The PDK used here is ASAP7 with modified .lib files: the timing, capacitance and power values were changed, while the .lef, .gds and wire RC files are unchanged. All results below are for the modified .lib, and differ from what the original PDK gives.

<file path="src/rtl/seq_restoring_divider_if.sv">
// Start/busy/done handshake bundle for the sequential restoring divider.
// The master issues operands; the slave (divider) returns the registered result and flags.
interface seq_restoring_divider_if #(
    parameter int WIDTH = 8
);
    logic                   start;
    logic [WIDTH-1:0]       dividend;
    logic [WIDTH-1:0]       divisor;
    logic                   busy;
    logic                   done;
    logic [WIDTH-1:0]       quotient;
    logic [WIDTH-1:0]       remainder;
    logic [2*WIDTH-1:0]     result;
    logic                   div_by_zero;
    logic                   overflow;

    modport master (
        output start, dividend, divisor,
        input  busy, done, quotient, remainder, result, div_by_zero, overflow
    );

    modport slave (
        input  start, dividend, divisor,
        output busy, done, quotient, remainder, result, div_by_zero, overflow
    );
endinterface

</file>
<file path="src/rtl/seq_restoring_divider.sv">
// Multi-cycle restoring divider (one quotient bit per clock, fixed WIDTH+1 cycle latency).
// Define DIVIDER_SIGNED_EN for two's-complement division; the default build is unsigned.
module seq_restoring_divider #(
    parameter int WIDTH = 8
) (
    input  logic                   clk,
    input  logic                   rst,
    seq_restoring_divider_if.slave bus
);
    localparam int CW = $clog2(WIDTH + 1);

    typedef enum logic [1:0] {
        ST_IDLE = 2'd0,
        ST_RUN  = 2'd1,
        ST_DONE = 2'd2
    } state_t;

    state_t             state_r;
    logic [CW-1:0]      count_r;
    logic [WIDTH-1:0]   rem_r;
    logic [WIDTH-1:0]   quo_r;
    logic [WIDTH-1:0]   dvsr_r;
    logic [WIDTH-1:0]   divd_raw_r;
    logic               neg_q_r;
    logic               neg_r_r;
    logic               ovf_pend_r;
    logic               busy_r;
    logic               done_r;
    logic [WIDTH-1:0]   quotient_r;
    logic [WIDTH-1:0]   remainder_r;
    logic               div_by_zero_r;
    logic               overflow_r;

    logic [WIDTH:0]     shifted_s;
    logic [WIDTH:0]     trial_s;
    logic [WIDTH-1:0]   rem_next_s;
    logic [WIDTH-1:0]   quo_next_s;

    function automatic logic [WIDTH-1:0] neg_val(input logic [WIDTH-1:0] x);
        return ~x + {{(WIDTH-1){1'b0}}, 1'b1};
    endfunction

`ifdef DIVIDER_SIGNED_EN
    localparam logic [WIDTH-1:0] MIN_VAL = {1'b1, {(WIDTH-1){1'b0}}};

    // The most negative value maps onto itself, which is its correct unsigned magnitude.
    function automatic logic [WIDTH-1:0] abs_val(input logic [WIDTH-1:0] x);
        if (x[WIDTH-1] == 1'b1) begin
            return neg_val(x);
        end else begin
            return x;
        end
    endfunction
`endif

    // One restoring step: shift {R,Q} left and keep the trial difference when it is non-negative.
    always_comb begin
        shifted_s = {rem_r, quo_r[WIDTH-1]};
        trial_s   = shifted_s - {1'b0, dvsr_r};
        if (trial_s[WIDTH] == 1'b0) begin
            rem_next_s = trial_s[WIDTH-1:0];
            quo_next_s = {quo_r[WIDTH-2:0], 1'b1};
        end else begin
            rem_next_s = shifted_s[WIDTH-1:0];
            quo_next_s = {quo_r[WIDTH-2:0], 1'b0};
        end
    end

    // Control FSM, iteration datapath and registered result/flag outputs.
    always_ff @(posedge clk) begin
        if (rst) begin
            state_r       <= ST_IDLE;
            count_r       <= {CW{1'b0}};
            rem_r         <= {WIDTH{1'b0}};
            quo_r         <= {WIDTH{1'b0}};
            dvsr_r        <= {WIDTH{1'b0}};
            divd_raw_r    <= {WIDTH{1'b0}};
            neg_q_r       <= 1'b0;
            neg_r_r       <= 1'b0;
            ovf_pend_r    <= 1'b0;
            busy_r        <= 1'b0;
            done_r        <= 1'b0;
            quotient_r    <= {WIDTH{1'b0}};
            remainder_r   <= {WIDTH{1'b0}};
            div_by_zero_r <= 1'b0;
            overflow_r    <= 1'b0;
        end else begin
            case (state_r)
                ST_IDLE, ST_DONE: begin
                    done_r <= 1'b0;
                    if (bus.start) begin
                        state_r       <= ST_RUN;
                        busy_r        <= 1'b1;
                        count_r       <= CW'(WIDTH);
                        rem_r         <= {WIDTH{1'b0}};
                        divd_raw_r    <= bus.dividend;
                        div_by_zero_r <= 1'b0;
                        overflow_r    <= 1'b0;
`ifdef DIVIDER_SIGNED_EN
                        quo_r      <= abs_val(bus.dividend);
                        dvsr_r     <= abs_val(bus.divisor);
                        neg_q_r    <= bus.dividend[WIDTH-1] ^ bus.divisor[WIDTH-1];
                        neg_r_r    <= bus.dividend[WIDTH-1];
                        ovf_pend_r <= (bus.dividend == MIN_VAL) && (bus.divisor == {WIDTH{1'b1}});
`else
                        quo_r      <= bus.dividend;
                        dvsr_r     <= bus.divisor;
                        neg_q_r    <= 1'b0;
                        neg_r_r    <= 1'b0;
                        ovf_pend_r <= 1'b0;
`endif
                    end else begin
                        state_r <= ST_IDLE;
                        busy_r  <= 1'b0;
                    end
                end
                ST_RUN: begin
                    if (count_r == {CW{1'b0}}) begin
                        state_r <= ST_DONE;
                        busy_r  <= 1'b0;
                        done_r  <= 1'b1;
                        if (dvsr_r == {WIDTH{1'b0}}) begin
                            // Divide-by-zero: iteration result is discarded in favour of fixed values.
                            quotient_r    <= {WIDTH{1'b1}};
                            remainder_r   <= divd_raw_r;
                            div_by_zero_r <= 1'b1;
                            overflow_r    <= 1'b0;
                        end else begin
                            quotient_r    <= neg_q_r ? neg_val(quo_r) : quo_r;
                            remainder_r   <= neg_r_r ? neg_val(rem_r) : rem_r;
                            div_by_zero_r <= 1'b0;
                            overflow_r    <= ovf_pend_r;
                        end
                    end else begin
                        rem_r   <= rem_next_s;
                        quo_r   <= quo_next_s;
                        count_r <= count_r - CW'(1);
                    end
                end
                default: begin
                    state_r <= ST_IDLE;
                    busy_r  <= 1'b0;
                    done_r  <= 1'b0;
                end
            endcase
        end
    end

    assign bus.busy        = busy_r;
    assign bus.done        = done_r;
    assign bus.quotient    = quotient_r;
    assign bus.remainder   = remainder_r;
    assign bus.result      = {remainder_r, quotient_r};
    assign bus.div_by_zero = div_by_zero_r;
    assign bus.overflow    = overflow_r;
endmodule

</file>
<file path="src/flat_wrapper.sv">
// flat-port wrapper written by rule: the top's interface ports become plain ports
module seq_restoring_divider_flat 
#(
    parameter int WIDTH = 8
)
  (clk, rst, bus_start, bus_dividend, bus_divisor, bus_busy, bus_done, bus_quotient, bus_remainder, bus_result, bus_div_by_zero, bus_overflow);
  seq_restoring_divider_if #(.WIDTH(WIDTH)) bus_i ();
  input  logic clk;
  input  logic rst;
  input wire logic [$bits(bus_i.start)-1:0] bus_start;
  input wire logic [$bits(bus_i.dividend)-1:0] bus_dividend;
  input wire logic [$bits(bus_i.divisor)-1:0] bus_divisor;
  output wire logic [$bits(bus_i.busy)-1:0] bus_busy;
  output wire logic [$bits(bus_i.done)-1:0] bus_done;
  output wire logic [$bits(bus_i.quotient)-1:0] bus_quotient;
  output wire logic [$bits(bus_i.remainder)-1:0] bus_remainder;
  output wire logic [$bits(bus_i.result)-1:0] bus_result;
  output wire logic [$bits(bus_i.div_by_zero)-1:0] bus_div_by_zero;
  output wire logic [$bits(bus_i.overflow)-1:0] bus_overflow;
  assign bus_i.start = bus_start;
  assign bus_i.dividend = bus_dividend;
  assign bus_i.divisor = bus_divisor;
  assign bus_busy = bus_i.busy;
  assign bus_done = bus_i.done;
  assign bus_quotient = bus_i.quotient;
  assign bus_remainder = bus_i.remainder;
  assign bus_result = bus_i.result;
  assign bus_div_by_zero = bus_i.div_by_zero;
  assign bus_overflow = bus_i.overflow;
  seq_restoring_divider #(.WIDTH(WIDTH)) u_core (.clk(clk), .rst(rst), .bus(bus_i));
endmodule
</file>
<file path="config.mk">
export PLATFORM = asap7
export DESIGN_NAME = seq_restoring_divider_flat
export DESIGN_NICKNAME = d
export VERILOG_FILES = /design/src/rtl/seq_restoring_divider_if.sv /design/src/rtl/seq_restoring_divider.sv /design/src/flat_wrapper.sv
export SDC_FILE = /design/constraint.sdc
export NUM_CORES = 1
export LEC_CHECK = 0
export BUFFER_PORTS_ARGS = -buffer_cell BUFx2_ASAP7_75t_R
export CAP_MARGIN = 10
export CORE_ASPECT_RATIO = 0.75
export CORE_UTILIZATION = 60
export CORNER = WC
export DETAILED_ROUTE_END_ITERATION = 7
export PLACE_DENSITY = 0.84
export SYNTH_ARGS = -nofsm -noshare
export SYNTH_HDL_FRONTEND = slang
export SYNTH_SLANG_ARGS = --single-unit
export WC_NLDM_LIB_FILES = /design/modified/asap7sc7p5t_AO_RVT_SS_nldm_211120.lib /design/modified/asap7sc7p5t_INVBUF_RVT_SS_nldm_220122.lib /design/modified/asap7sc7p5t_OA_RVT_SS_nldm_211120.lib /design/modified/asap7sc7p5t_SIMPLE_RVT_SS_nldm_211120.lib /design/modified/asap7sc7p5t_SEQ_RVT_SS_nldm_220123.lib
</file>
<file path="constraint.sdc">
# times in ps, capacitances in fF
create_clock -name clk -period 2790 [get_ports clk]
set_input_delay 558 -clock clk [delete_from_list [all_inputs] [get_ports clk]]
set_output_delay 558 -clock clk [all_outputs]
set_load 1 [all_outputs]
</file>
<file path="asap7_excerpts/config.mk">
# From asap7/config.mk (excerpt)
# A value set with ?= is a default, which the design's own settings replace.
export DONT_USE_CELLS          = *x1p*_ASAP7* *xp*_ASAP7*
export DONT_USE_CELLS          += SDF* ICG*
export IO_PLACER_H             ?= M4
export IO_PLACER_V             ?= M5
export MIN_ROUTING_LAYER       ?= M2
export MIN_CLK_ROUTING_LAYER   ?= M4
export MAX_ROUTING_LAYER       ?= M7
</file>
<file path="asap7_excerpts/tech.lef">
# From asap7/lef/asap7_tech_1x_201209.lef (excerpt)
LAYER M2
  TYPE ROUTING ;
  DIRECTION HORIZONTAL ;
  WIDTH 0.018 ;
  PITCH 0.045 0.036 ;
END M2
LAYER M3
  TYPE ROUTING ;
  DIRECTION VERTICAL ;
  PITCH 0.036 ;
  WIDTH 0.018 ;
END M3
LAYER M4
  TYPE ROUTING ;
  DIRECTION HORIZONTAL ;
  PITCH 0.048 ;
  WIDTH 0.024 ;
END M4
LAYER M5
  TYPE ROUTING ;
  DIRECTION VERTICAL ;
  PITCH 0.048 ;
  WIDTH 0.024 ;
END M5
LAYER M6
  TYPE ROUTING ;
  DIRECTION HORIZONTAL ;
  PITCH 0.064 ;
  WIDTH 0.032 ;
END M6
LAYER M7
  TYPE ROUTING ;
  DIRECTION VERTICAL ;
  PITCH 0.064 ;
  WIDTH 0.032 ;
  TYPE ROUTING ;
  DIRECTION VERTICAL ;
END M7
# From asap7/lef/asap7sc7p5t_28_R_1x_220121a.lef (excerpt)
SITE asap7sc7p5t
  CLASS CORE ;
  SIZE 0.054 BY 0.270 ;
END asap7sc7p5t
</file>
<file path="asap7_excerpts/setRC.tcl">
# From asap7/setRC.tcl (excerpt)
# Resistance in kohm and capacitance in fF, per um of wire. Final timing uses extracted values instead.
set_layer_rc -layer M2 -resistance 4.62311E-02 -capacitance 1.84542E-01
set_layer_rc -layer M3 -resistance 3.63251E-02 -capacitance 1.53955E-01
set_layer_rc -layer M4 -resistance 2.03083E-02 -capacitance 1.89434E-01
set_layer_rc -layer M5 -resistance 1.93005E-02 -capacitance 1.71593E-01
set_layer_rc -layer M6 -resistance 1.18619E-02 -capacitance 1.76146E-01
set_layer_rc -layer M7 -resistance 1.25311E-02 -capacitance 1.47030E-01
set_wire_rc -signal -resistance 3.23151E-02 -capacitance 1.73323E-01
set_wire_rc -clock -resistance 5.13971E-02 -capacitance 1.44549E-01
</file>
<file path="asap7_excerpts/modified/cells.lib">
/* Modified .lib (not the original ASAP7 values) */
/* Excerpt of the modified library that the flow read. Cells: for some kinds of gate, the type with
   the most total area after synthesis (run 1). It also covers part of the worst setup path after
   layout (run 1). Delay tables are given for some arcs of that path, cut to the rows and columns
   near its slews and loads. Further tables are examples, with their first few index points only.
   All files have the units and conditions of the first. Everything else is left out. */
/* /design/modified/asap7sc7p5t_AO_RVT_SS_nldm_211120.lib (modified) */
library (asap7sc7p5t_AO_RVT_SS_nldm_211120) {
  delay_model : table_lookup;
  capacitive_load_unit (1,ff);
  leakage_power_unit : "1pW";
  time_unit : "1ps";
  voltage_unit : "1V";
  nom_voltage : 0.63;
  lu_table_template (delay_template_7x7_x1) {
    variable_1 : input_net_transition;
    variable_2 : total_output_net_capacitance;
  }
  cell (AO21x1_ASAP7_75t_R) {
    area : 0.08748;
    leakage_power () {
      value : 893.519;
    }
    pin (Y) {
      direction : output;
      function : "(A1 * A2) + (B)";
      timing () {
        related_pin : "A1";
        timing_sense : positive_unate;
        timing_type : combinational;
        cell_rise (delay_template_7x7_x1) {
          index_1 ("5, 10, 20");
          index_2 ("0.72, 1.44, 2.88");
          values ( \
            "46.3625, 56.2281, 74.4044", \
            "48.735, 58.6064, 76.7801", \
            "53.3237, 63.1307, 81.3104" \
          );
        }
      }
    }
    pin (A1) {
      direction : input;
      capacitance : 0.463055;
    }
    pin (A2) {
      direction : input;
      capacitance : 0.475427;
    }
    pin (B) {
      direction : input;
      capacitance : 0.476227;
    }
  }
}
/* /design/modified/asap7sc7p5t_INVBUF_RVT_SS_nldm_220122.lib (modified) */
library (asap7sc7p5t_INVBUF_RVT_SS_nldm_211120) {
  lu_table_template (delay_template_7x7_x1) {
    variable_1 : input_net_transition;
    variable_2 : total_output_net_capacitance;
  }
  power_lut_template (power_template_7x7_x1) {
    variable_1 : input_transition_time;
    variable_2 : total_output_net_capacitance;
  }
  cell (BUFx2_ASAP7_75t_R) {
    area : 0.0729;
    leakage_power () {
      value : 1074.96;
    }
    pin (Y) {
      direction : output;
      function : "A";
      timing () {
        related_pin : "A";
        timing_sense : positive_unate;
        timing_type : combinational;
        cell_fall (delay_template_7x7_x1) {
          index_1 ("40, 80, 160, 320");
          index_2 ("1.44, 2.88");
          values ( \
            "56.3848, 62.9502", \
            "72.0314, 79.0319", \
            "92.4885, 100.239", \
            "118.768, 127.454" \
          );
        }
      }
      internal_power () {
        related_pin : "A";
        rise_power (power_template_7x7_x1) {
          index_1 ("5, 10, 20");
          index_2 ("1.44, 2.88, 5.76");
          values ( \
            "0.0958538, 0.10022, 0.103636", \
            "0.0945287, 0.0987483, 0.102201", \
            "0.0916132, 0.0951888, 0.0988344" \
          );
        }
      }
    }
    pin (A) {
      direction : input;
      capacitance : 0.450785;
    }
  }
  cell (INVx1_ASAP7_75t_R) {
    area : 0.04374;
    leakage_power () {
      value : 381.865;
    }
    pin (Y) {
      direction : output;
      function : "!A";
      timing () {
        related_pin : "A";
        timing_sense : negative_unate;
        timing_type : combinational;
        cell_fall (delay_template_7x7_x1) {
          index_1 ("160, 320");
          index_2 ("2.88, 5.76");
          values ( \
            "105.162, 148.176", \
            "144.013, 204.104" \
          );
        }
      }
    }
    pin (A) {
      direction : input;
      capacitance : 0.561403;
    }
  }
}
/* /design/modified/asap7sc7p5t_OA_RVT_SS_nldm_211120.lib (modified) */
library (asap7sc7p5t_OA_RVT_SS_nldm_211120) {
  lu_table_template (delay_template_7x7_x1) {
    variable_1 : input_net_transition;
    variable_2 : total_output_net_capacitance;
  }
  power_lut_template (power_template_7x7_x1) {
    variable_1 : input_transition_time;
    variable_2 : total_output_net_capacitance;
  }
  cell (OA211x2_ASAP7_75t_R) {
    area : 0.11664;
    leakage_power () {
      value : 1750.88;
    }
    pin (Y) {
      direction : output;
      function : "(A1 * B * C) + (A2 * B * C)";
      timing () {
        related_pin : "A1";
        timing_sense : positive_unate;
        timing_type : combinational;
        cell_rise (delay_template_7x7_x1) {
          index_1 ("5, 10, 20");
          index_2 ("1.44, 2.88");
          values ( \
            "72.6411, 85.1681", \
            "75.3051, 87.8014", \
            "80.9908, 93.5236" \
          );
        }
      }
      internal_power () {
        related_pin : "C";
        when : "(!A1 * A2 * B)";
        rise_power (power_template_7x7_x1) {
          index_1 ("5, 10");
          index_2 ("1.44, 2.88, 5.76");
          values ( \
            "0.108153, 0.110987, 0.115017", \
            "0.107644, 0.110487, 0.114554" \
          );
        }
      }
    }
    pin (A1) {
      direction : input;
      capacitance : 0.321288;
    }
    pin (A2) {
      direction : input;
      capacitance : 0.341796;
    }
    pin (B) {
      direction : input;
      capacitance : 0.259109;
    }
    pin (C) {
      direction : input;
      capacitance : 0.266361;
    }
  }
}
/* /design/modified/asap7sc7p5t_SIMPLE_RVT_SS_nldm_211120.lib (modified) */
library (asap7sc7p5t_SIMPLE_RVT_SS_nldm_211120) {
  lu_table_template (delay_template_7x7_x1) {
    variable_1 : input_net_transition;
    variable_2 : total_output_net_capacitance;
  }
  cell (AND2x2_ASAP7_75t_R) {
    area : 0.08748;
    leakage_power () {
      value : 1535.75;
    }
    pin (Y) {
      direction : output;
      function : "(A * B)";
      timing () {
        related_pin : "A";
        timing_sense : positive_unate;
        timing_type : combinational;
        cell_rise (delay_template_7x7_x1) {
          index_1 ("5, 10");
          index_2 ("1.44, 2.88");
          values ( \
            "30.5981, 36.7334", \
            "32.14, 38.2723" \
          );
        }
      }
    }
    pin (A) {
      direction : input;
      capacitance : 0.375897;
    }
    pin (B) {
      direction : input;
      capacitance : 0.411926;
    }
  }
  cell (MAJx2_ASAP7_75t_R) {
    area : 0.13122;
    leakage_power () {
      value : 2098.71;
    }
    pin (Y) {
      direction : output;
      function : "(A * B) + (A * C) + (B * C)";
      timing () {
        related_pin : "A";
        timing_sense : positive_unate;
        timing_type : combinational;
        cell_rise (delay_template_7x7_x1) {
          index_1 ("5, 10");
          index_2 ("1.44, 2.88");
          values ( \
            "49.1505, 58.2792", \
            "51.5149, 60.6182" \
          );
        }
      }
    }
    pin (A) {
      direction : input;
      capacitance : 0.533645;
    }
    pin (B) {
      direction : input;
      capacitance : 1.00438;
    }
    pin (C) {
      direction : input;
      capacitance : 0.847316;
    }
  }
  cell (NAND2x1_ASAP7_75t_R) {
    area : 0.08748;
    leakage_power () {
      value : 601.741;
    }
    pin (Y) {
      direction : output;
      function : "(!A) + (!B)";
      timing () {
        related_pin : "A";
        timing_sense : negative_unate;
        timing_type : combinational;
        cell_rise (delay_template_7x7_x1) {
          index_1 ("5, 10, 20");
          index_2 ("0.72, 1.44, 2.88");
          values ( \
            "26.1164, 34.3976, 50.611", \
            "28.9851, 37.3374, 53.6181", \
            "35.1574, 43.459, 59.7402" \
          );
        }
      }
    }
    pin (A) {
      direction : input;
      capacitance : 0.656678;
    }
    pin (B) {
      direction : input;
      capacitance : 0.656355;
    }
  }
  cell (NOR2x1_ASAP7_75t_R) {
    area : 0.08748;
    leakage_power () {
      value : 757.417;
    }
    pin (Y) {
      direction : output;
      function : "(!A * !B)";
      timing () {
        related_pin : "A";
        timing_sense : negative_unate;
        timing_type : combinational;
        cell_rise (delay_template_7x7_x1) {
          index_1 ("5, 10, 20");
          index_2 ("0.72, 1.44, 2.88");
          values ( \
            "23.5665, 31.4252, 46.971", \
            "26.3248, 34.2418, 49.8515", \
            "31.0997, 39.0758, 54.7805" \
          );
        }
      }
    }
    pin (A) {
      direction : input;
      capacitance : 0.73336;
    }
    pin (B) {
      direction : input;
      capacitance : 0.74541;
    }
  }
  cell (OR3x1_ASAP7_75t_R) {
    area : 0.08748;
    leakage_power () {
      value : 1297.88;
    }
    pin (Y) {
      direction : output;
      function : "(A) + (B) + (C)";
      timing () {
        related_pin : "A";
        timing_sense : positive_unate;
        timing_type : combinational;
        cell_rise (delay_template_7x7_x1) {
          index_1 ("5, 10");
          index_2 ("0.72, 1.44");
          values ( \
            "35.4215, 44.395", \
            "38.6326, 47.6503" \
          );
        }
      }
    }
    pin (A) {
      direction : input;
      capacitance : 0.466802;
    }
    pin (B) {
      direction : input;
      capacitance : 0.434268;
    }
    pin (C) {
      direction : input;
      capacitance : 0.43471;
    }
  }
  cell (TIELOx1_ASAP7_75t_R) {
    area : 0.04374;
    leakage_power () {
      value : 1.93058;
    }
    pin (L) {
      direction : output;
      function : "0";
    }
  }
  cell (XNOR2x2_ASAP7_75t_R) {
    area : 0.16038;
    leakage_power () {
      value : 3804.75;
    }
    pin (Y) {
      direction : output;
      function : "(A * B) + (!A * !B)";
      timing () {
        related_pin : "A";
        timing_sense : positive_unate;
        timing_type : combinational;
        when : "B";
        cell_rise (delay_template_7x7_x1) {
          index_1 ("5, 10, 20");
          index_2 ("1.44, 2.88");
          values ( \
            "33.1927, 39.3184", \
            "34.5702, 40.6981", \
            "37.2852, 43.4018" \
          );
        }
      }
    }
    pin (A) {
      direction : input;
      capacitance : 0.61349;
    }
    pin (B) {
      direction : input;
      capacitance : 0.583978;
    }
  }
}
/* /design/modified/asap7sc7p5t_SEQ_RVT_SS_nldm_220123.lib (modified) */
library (asap7sc7p5t_SEQ_RVT_SS_nldm_220123) {
  lu_table_template (delay_template_7x7) {
    variable_1 : input_net_transition;
    variable_2 : total_output_net_capacitance;
  }
  power_lut_template (passive_power_template_7x1) {
    variable_1 : input_transition_time;
  }
  cell (DFFHQNx1_ASAP7_75t_R) {
    area : 0.2916;
    leakage_power () {
      value : 2581.56;
    }
    pin (QN) {
      direction : output;
      function : "IQN";
      timing () {
        related_pin : "CLK";
        timing_sense : non_unate;
        timing_type : rising_edge;
        cell_rise (delay_template_7x7) {
          index_1 ("80, 160");
          index_2 ("2.88, 5.76, 11.52");
          values ( \
            "177.581, 211.152, 271.556", \
            "200.959, 234.541, 294.966" \
          );
        }
      }
    }
    pin (CLK) {
      direction : input;
      capacitance : 0.343911;
      internal_power () {
        when : "(!D * !QN)";
        fall_power (passive_power_template_7x1) {
          index_1 ("5, 10");
          values ( \
            "0.338476, 0.336899" \
          );
        }
      }
    }
    pin (D) {
      direction : input;
      capacitance : 0.404039;
    }
    ff (IQN,IQNN) {
      clocked_on : "CLK";
      next_state : "!D";
    }
  }
}
</file>
(results with the modified .lib)
Word level (Yosys, flattened, before mapping)
Cells that the tools add are included. W data, S select, Z words.

Reductions and logical operators: 10. Equal/unequal tests: 5. $add $sub $neg: 2. Bitwise logic cells: 1. Multiplexer cells: 24.

Operators by type and width (count): $mux W8 (7); $pmux W8 S2 (2); $sub A9 B8 Y9 (1); $logic_not A8 Y1 (1); $mux W4 (2); $pmux W4 S2 (1); $mux W1 (7); $pmux W1 S2 (3); $reduce_and A3 Y1 (2); $logic_not A4 Y1 (1); $ne A2 B2 Y1 const B (2); $pmux W2 S2 (1); $reduce_and A2 Y1 (2); $reduce_or A2 Y1 (2); $sub A4 B1 Y4 const B (1); $eq A2 B1 Y1 const B (1); $eq A2 B2 Y1 const B (1); $logic_not A2 Y1 (1); $mux W2 (1); $ne A2 B1 Y1 const B (1); $reduce_bool A2 Y1 (1); $not A1 Y1 (1).

Input bits: 19. Bits in registers: 58. Word-level logic and storage cells: 54. Output and inout bits: 36.

Depth between registers and ports, before layout
Gate-level depths: netlist (run 1).

Depth after elaboration: 4. Mapped depth: 10. Depth with buffers taken out: 9.

Worst setup path before layout (run 1)
No wires, ideal clock.

Kind: input to register. Start point: input port bus_start. End point: register u_core.quo_r[7]. Arrival time: 992.4 ps. Stages on the path: 5. Buffers on the path: 1. Library setup time: 53.4 ps. Setup slack: 1744.2 ps. Data required time: 2736.6 ps. Path through: BUFx2 NAND2x1 NAND2x1 OA211x2 AOI211x1.

Word-level cells in the longest chain between the ends: 2.

Ends and longest elaborated chain: start, declared (RTL line flat_wrapper.sv:10) `input wire logic [$bits(bus_i.start)-1:0] bus_start;`; $ne A2 B2 Y1 (no line); $reduce_and A3 Y1 (no line); end signal, assigned (RTL line seq_restoring_divider.sv:75) `quo_r <= {WIDTH{1'b0}};`; end signal, assigned (RTL line seq_restoring_divider.sv:106) `quo_r <= bus.dividend;`; end signal, assigned (RTL line seq_restoring_divider.sv:136) `quo_r <= quo_next_s;`; end, declared (RTL line seq_restoring_divider.sv:21) `logic [WIDTH-1:0] quo_r;`.

Every way passes these cells. A chain may end at the register's enable or synchronous reset.

Use of the excerpt's cells after synthesis (run 1)
Instances and area: DFFHQNx1 (count 56, area of all instances 16.330 um^2); OA211x2 (count 35, area of all instances 4.082 um^2); BUFx2 (count 49, area of all instances 3.572 um^2); AO21x1 (count 28, area of all instances 2.449 um^2); NAND2x1 (count 24, area of all instances 2.100 um^2); INVx1 (count 46, area of all instances 2.012 um^2); AND2x2 (count 19, area of all instances 1.662 um^2); XNOR2x2 (count 10, area of all instances 1.604 um^2); OR3x1 (count 16, area of all instances 1.400 um^2); NOR2x1 (count 15, area of all instances 1.312 um^2); MAJx2 (count 3, area of all instances 0.394 um^2); TIELOx1 (count 1, area of all instances 0.044 um^2); other types (27) (count 99, area of all instances 13.428 um^2); total (count 401, area of all instances 50.388 um^2).

Cell delays on the worst setup path of the routed design (run 1)
With extracted wires. A load is pins plus wire; the timer also models wire resistance, so a delay can differ from the table's value at that load.

Kind: register to output. Launch clock arrival: 118.0 ps.

Arcs: DFFHQNx1 (pins CLK -> QN, edge in and out rise -> rise, input wire delay 0.0 ps, input slew 84.4 ps, load capacitance 7.38 fF, arc delay 229.1 ps); INVx1 (pins A -> Y, edge in and out rise -> fall, input wire delay 0.9 ps, input slew 195.7 ps, load capacitance 3.35 fF, arc delay 121.3 ps); BUFx2 (pins A -> Y, edge in and out fall -> fall, input wire delay 0.2 ps, input slew 139.4 ps, load capacitance 1.27 fF, arc delay 86.3 ps).

Arrival time: 555.9 ps. Data required time: 2232.0 ps. Setup slack: 1676.1 ps.

(results with the modified .lib)
==> run summary, run 1 <==
CTS root buf - BUFx2
HP Class - flop to flop
Final Cycle Share - 0.3993
Setup crit end kind - primary output
Yosys top cell by area - DFFHQNx1
Antenna viol nets, final - 0
Worst-path clk slew - 84 ps
Drt first pass iters - 4
DR iter-0 viols - 123
Worst Tran Pin Value - 241.5 ps
Die height - 9.936 um
Post-route setup TNS - 0 ps
M3 wire length - 412 um
Clock latency on the worst-skew pair - 122 ps
Gpl congestion - 0.5899
Syn nets - 421
Clock Skew - 14.35 ps
Yosys top cell area share - 0.3241
Cells after synthesis - 401
Area delta synth->final - 4.631%
Fin crit period - 1114 ps
Post-CTS resize count - 0
Logic gate share of total power - 0.346
Fmax - 897.7 MHz
M4 Wirelength - 112 um
Util after Layout - 0.6394
Synth cell types - 39
Inserted Diodes - 0
Worst EP required - 2232 ps
Sequential-to-total area share from yosys stat - 0.3241
Post-synthesis register bit count - 56
Sequential power share - 0.488
LEAKAGE - 451.9 nW
Sw power - 0.01186 mW
Die width - 12.58 um
Internal power - 0.02234 mW
Detailed-route via count - 3637
DR DRC count - 0
Max incr delay on CP - 229 ps
Place WS - 1674 ps
Net Sw Frac - 0.3422
Outcome - finished clean
Clock power frac - 0.166
Initial core utilization - 0.6111
Via-per-instance ratio - 7.738
Core area - 82.45 um^2
Synth Cell Area - 50.39 um^2
Average wire per standard cell - 2.011 um
Final setup violation count - 0
TritonCTS Sinks - 56
Number of max-cap violations - 0
Syn avg cell area - 0.1257 um^2
GRT overflow - 0
Top Ports - 55
CP Data Arrival Time - 556 ps
Startpoint types - flop
Site Rows - 29
TritonCTS clock tree - done
Critical path class - flop to primary output
First-pass GRT wire length - 1531 um
CTS H-tree lvls - 2
Pin count of the biggest net entering global routing - 38
Yosys warning count - 1
Clock Tree Buf Depth - 2
Slowest CP cell - DFFHQNx1
Post-CTS Hold Buffers - 0
Final wirelength - 945 um
Slew Viols, Final - 0
CTS buffer count - 5
Number of global-route vias before repair - 3284
Final hold vios - 0
Port Buffer Count - 53
Fin area - 52.72 um^2
Postcts setup bufs - 0
Slew HR - 0.2454
Total power - 0.03465 mW
RSZ-0062 raised after global routing - no
Fillers - 433
PD cells - 657.3 nW/um^2
Worst path cell trace - INVx1 > BUFx2
Die area - 125.0 um^2
Layout Nets - 433
Area of the multi-input gates - 27.77 um^2
Area contributors post-synth - DFFHQNx1 (32%), OA211x2 (8.1%), BUFx2 (7.1%)
Ys async rst share - 0
Most used flip-flop cell after synthesis - DFFHQNx1
Gr usage total - 0.09234
Share of layout cells above drive strength 1 - 0.4150
Max VDD drop - 0.0002799 V
Placement Cell Area - 52.28 um^2
Wl on M2 - 386 um
Worst Path Max Fanout - 12
Post-detail-place hpwl - 720.2 um
Storage element area - 16.33 um^2
Worst Slack Setup Final - 1676 ps
## cells by family (layout without fill, tap and decap cells)
group | count (synthesis) | after routing | share of synthesized area
other | 1 | 1 | 0.0008681
xor gates and xnor gates | 11 | 11 | 0.03501
AOI/OAI and AO/OA | 129 | 129 | 0.3267
DFF | 56 | 56 | 0.3241
buffers and inverters | 101 | 112 | 0.1238
and+or+nand+nor | 99 | 99 | 0.1777
adders and majority gates | 4 | 4 | 0.01186
## per-stage QoR
stage                     hold slack [ps]  instances
after floorplan                     145.2        401
after global placement              150.9        464
after detailed placement            151.2        464
after CTS                           151.8        470
after global routing                158.9        470
final                               151.0        470
## cell usage in the layout, fill, tap and decap left out, drive strengths merged, types with 2 or more instances in the layout
cell    Yosys  final
AND2       19     19
OA33        2      2
OA21       11     11
NAND2      24     24
AO21       28     28
AO32        2      2
AND4        4      4
AOI21       8      8
AND3        4      4
INV        48     49
AO211       2      2
OR2        11     11
OAI21       3      3
NOR3        2      2
OR3        16     16
OR4         2      2
AO221      11     11
AND5        2      2
DFFHQN     56     56
XNOR2      10     10
NOR2       15     15
AO31        2      2
OA211      35     35
AOI211     13     13
OA31        5      5
MAJ         3      3
BUF        53     63
AO33        3      3
## metal layers
metal,vias to the layer above,track usage,part of all wire
M1,1396,-,-
M2,1940,0.2341,0.41
M3,258,0.1658,0.44
M4,43,0.02698,0.12
M5,0,0.02441,0.035
M6,0,0,0
M7,-,0,0
## power groups by stage
stage	clock network, mW	registers [mW]	logic [mW]
after detailed placement	0	0.0174	0.0119
after global routing	0.00626	0.0170	0.0127
after floorplan	0	0.0170	0.0106
after global placement	0	0.0174	0.0117
final	0.00574	0.0169	0.0120
after CTS	0.00572	0.0169	0.0120
## sequential cells by signal, summed over array words and instances, names as in the netlist
| register | flops |
|---|---|
| u_core.bus.quotient | 8 |
| u_core.bus.remainder | 8 |
| u_core.divd_raw_r | 8 |
| u_core.dvsr_r | 8 |
| u_core.quo_r | 8 |
| u_core.rem_r | 8 |
| u_core.count_r | 4 |
| u_core.state_r | 2 |
| u_core.bus.div_by_zero | 1 |
| u_core.bus.done | 1 |
## final timing paths
kind	start	to	slack [ps]	cells after the start
worst max-delay path	u_core.state_r[0]$_SDFFE_PP0P_	bus_busy	1676	2
worst min-delay path	u_core.bus.remainder[7]$_SDFFE_PP0P_	u_core.bus.remainder[7]$_SDFFE_PP0P_	151	1
worst max register to register	u_core.dvsr_r[0]$_SDFFE_PP0P_	u_core.rem_r[5]$_SDFFE_PP0P_	1699	9
worst min register to register	u_core.bus.remainder[7]$_SDFFE_PP0P_	u_core.bus.remainder[7]$_SDFFE_PP0P_	151	1
## final cells by class
class	count	area share
Multi-Input combinational cell	243	0.5268
Sequential cell	56	0.3097
Timing Repair Buffer	58	0.08158
Inverter	48	0.04065
Tap cell	58	0.03208
Clock buffer	5	0.006914
Clock inverter	1	0.001383
Tie cell	1	0.0008296
## cell usage after synthesis (2+ instances only)
master    instances
AND3x1            4
OR4x1             2
OA211x2          35
AO221x1          11
XNOR2x2          10
AND2x2           19
AO32x1            2
NAND2x1          24
BUFx2            49
AO211x2           2
BUFx6f            3
OAI21x1           3
OA21x2           11
AO31x2            2
OA33x2            2
DFFHQNx1         56
OR3x1            16
AO33x2            3
OR2x2            11
AND5x1            2
OA31x2            5
NOR3x1            2
INVx1            46
AOI211x1         13
AND4x1            4
NOR2x1           15
AO21x1           28
MAJx2             3
AOI21x1           8
## worst max-delay path: cells and delay by family (launching register included)
| family | cells | cell delay (ps) |
|---|---|---|
| DFF | 1 | 229 |
| buffers and inverters | 2 | 208 |
(Power assumes the default switching activity.)
==> inputs of run 2 (changes only) <==
--- a/config.mk
+++ b/config.mk
@@ -8,10 +8,10 @@
 export BUFFER_PORTS_ARGS = -buffer_cell BUFx2_ASAP7_75t_R
 export CAP_MARGIN = 10
 export CORE_ASPECT_RATIO = 0.75
-export CORE_UTILIZATION = 60
+export CORE_UTILIZATION = 58
 export CORNER = WC
 export DETAILED_ROUTE_END_ITERATION = 7
-export PLACE_DENSITY = 0.84
+export PLACE_DENSITY = 0.82
 export SYNTH_ARGS = -nofsm -noshare
 export SYNTH_HDL_FRONTEND = slang
 export SYNTH_SLANG_ARGS = --single-unit
==> constraint.sdc (replaced) <==
# times in ps, capacitances in fF
create_clock -name clk -period 1070 [get_ports clk]
set_input_delay 214 -clock clk [delete_from_list [all_inputs] [get_ports clk]]
set_output_delay 214 -clock clk [all_outputs]
set_load 1 [all_outputs]
(results with the modified .lib)
==> run summary, run 2 (synthesis results as in run 1) <==
Outcome - finished clean (unchanged)
Final wirelength - 1001 um (was 945 um)
Slew HR - 0.3577 (was 0.2454)
Net Sw Frac - 0.3476 (was 0.3422)
Fillers - 415 (was 433)
Final Cycle Share - 0.9587
RSZ-0062 raised after global routing - no (unchanged)
Slew Viols, Final - 0 (unchanged)
Util after Layout - 0.6344 (was 0.6394)
Worst path cell trace - INVx1 > AND2x2 > FAx1 > INVx1 > MAJx2 > AOI211x1 > OA33x2 > AO221x1 > OA211x2 (was INVx1 > BUFx2)
Pin count of the biggest net entering global routing - 28 (was 38)
Worst Path Max Fanout - 6 (was 12)
Post-detail-place hpwl - 774.3 um (was 720.2 um)
DR DRC count - 0 (unchanged)
Placement Cell Area - 52.37 um^2 (was 52.28 um^2)
Total power - 0.09410 mW (was 0.03465 mW)
TritonCTS clock tree - done (unchanged)
Final setup violation count - 0 (unchanged)
Number of global-route vias before repair - 3287 (was 3284)
Max incr delay on CP - 190 ps (was 229 ps)
Initial core utilization - 0.6019 (was 0.6111)
Fin area - 53.11 um^2 (was 52.72 um^2)
Core area - 83.72 um^2 (was 82.45 um^2)
Via-per-instance ratio - 7.681 (was 7.738)
Antenna viol nets, final - 0 (unchanged)
Final hold vios - 0 (unchanged)
Die height - 10.07 um (was 9.936 um)
Fmax - 974.8 MHz
Average wire per standard cell - 2.116 um (was 2.011 um)
Worst-path clk slew - 57 ps (was 84 ps)
First-pass GRT wire length - 1566 um (was 1531 um)
Logic gate share of total power - 0.331 (was 0.346)
Max VDD drop - 0.0008386 V (was 0.0002799 V)
Slowest CP cell - OA33x2 (was DFFHQNx1)
Worst EP required - 1196 ps (was 2232 ps)
Clock power frac - 0.204 (was 0.166)
Fin crit period - 1026 ps
Clock latency on the worst-skew pair - 121 ps (was 122 ps)
Inserted Diodes - 0 (unchanged)
Area of the multi-input gates - 27.77 um^2 (unchanged)
M2 Usage GRT - 0.2363 (was 0.2341)
Commonest non-fill, non-tap cell in the layout - DFFHQNx1 (was BUFx2)
DR iter-0 viols - 110 (was 123)
Area delta synth->final - 5.412% (was 4.631%)
Clock Tree Buf Depth - 2 (unchanged)
Port Buffer Count - 53 (unchanged)
Internal power - 0.06094 mW (was 0.02234 mW)
Top Ports - 55 (unchanged)
Critical path class - flop to flop (was flop to primary output)
LEAKAGE - 456.1 nW (was 451.9 nW)
PD cells - 1772 nW/um^2 (was 657.3 nW/um^2)
Crit-path most repeated cell - INVx1
Share of layout cells above drive strength 1 - 0.4193 (was 0.4150)
CTS buffer count - 5 (unchanged)
GRT overflow - 0 (unchanged)
Clock Skew - 7.802 ps (was 14.35 ps)
TritonCTS Sinks - 56 (unchanged)
Fin Hold WS - 151.6 ps (was 151.0 ps)
Worst Tran Pin Value - 205.5 ps (was 241.5 ps)
Post-CTS Hold Buffers - 0 (unchanged)
Drt first pass iters - 6 (was 4)
GRT Max-Usage Layer - M2 (unchanged)
CP delay by family, top - compound AO/OA/AOI/OAI gates (was flip-flops)
Post-route setup TNS - 0 ps (unchanged)
Gpl congestion - 0.6158 (was 0.5899)
GR Layer Usage M3 - 0.1722 (was 0.1658)
Startpoint types - flop (unchanged)
Site Rows - 29 (unchanged)
CP Data Arrival Time - 1152 ps (was 556 ps)
Post-CTS resize count - 0 (unchanged)
Number of max-cap violations - 0 (unchanged)
Sequential power share - 0.465 (was 0.488)
Storage element area - 16.33 um^2 (unchanged)
Die width - 12.76 um (was 12.58 um)
Sw power - 0.03271 mW (was 0.01186 mW)
CTS root buf - BUFx4 (was BUFx2)
Postcts setup bufs - 0 (unchanged)
Die area - 128.5 um^2 (was 125.0 um^2)
HP Class - flop to flop (unchanged)
Setup crit end kind - flop (was primary output)
Most frequent cells in the layout - DFFHQNx1 (56), BUFx2 (54), INVx1 (46) (was BUFx2 (58), DFFHQNx1 (56), INVx1 (46))
Layout Nets - 434 (was 433)
Detailed-route via count - 3633 (was 3637)
GR Util M4 - 0.03107 (was 0.02698)
Crit path buf inv count - 2 (unchanged)
Gr usage total - 0.09354 (was 0.09234)
CTS H-tree lvls - 2 (unchanged)
[run 2: changes by cell type in the layout (fill, tap and decap cells not counted), sizes merged]
cell and change:
INV +1, BUF +2
[run 2: worst register-to-register path, stage delays in order, from the launching register on]
cell      delay [ps]
DFFHQNx1         179
INVx1             86
AND2x2            57
FAx1              58
INVx1             61
MAJx2             80
AOI211x1          94
OA33x2           191
AO221x1          105
OA211x2          121
[run 2: final timing paths]
path,from,end,slack [ps],cells after the start
setup reg to reg,u_core.dvsr_r[0]$_SDFFE_PP0P_,u_core.rem_r[5]$_SDFFE_PP0P_,44,9
setup / recovery,u_core.dvsr_r[0]$_SDFFE_PP0P_,u_core.rem_r[5]$_SDFFE_PP0P_,44,9
hold reg to reg,u_core.bus.remainder[7]$_SDFFE_PP0P_,u_core.bus.remainder[7]$_SDFFE_PP0P_,152,1
hold / removal,u_core.bus.remainder[7]$_SDFFE_PP0P_,u_core.bus.remainder[7]$_SDFFE_PP0P_,152,1
[run 2: layer usage]
metal,vias up,wire length [um]
M3,288,437
M1,1400,-
M6,0,0
M7,-,0
M2,1907,402
M5,0,22
M4,38,138
[run 2: stage by stage]
step | worst slack [ps] | cells
2_1_floorplan | 76.96 | 401
3_3_place_gp | 99.05 | 465
3_5_place_dp | 70.11 | 465
4_1_cts | 59.17 | 473
5_1_grt | 1.158 | 473
6_report | 44.15 | 473
[run 2: cell type report]
cell class / count / area share
inverters: 48 / 0.04035
clock inverters: 2 / 0.003019
flip-flops and latches: 56 / 0.3074
clock buffers: 6 / 0.01098
multi-input cells: 243 / 0.5229
well taps: 58 / 0.03184
repair buffers: 59 / 0.08262
tie cells: 1 / 0.0008235
[run 2: power by group through the flow]
stage	logic [mW]	clock network [mW]	registers [mW]
finish	0.0312	0.0192	0.0437
global route	0.0328	0.0204	0.0440
CTS	0.0310	0.0190	0.0437
detailed placement	0.0308	0	0.0452
global placement	0.0305	0	0.0451
floorplan	0.0271	0	0.0442
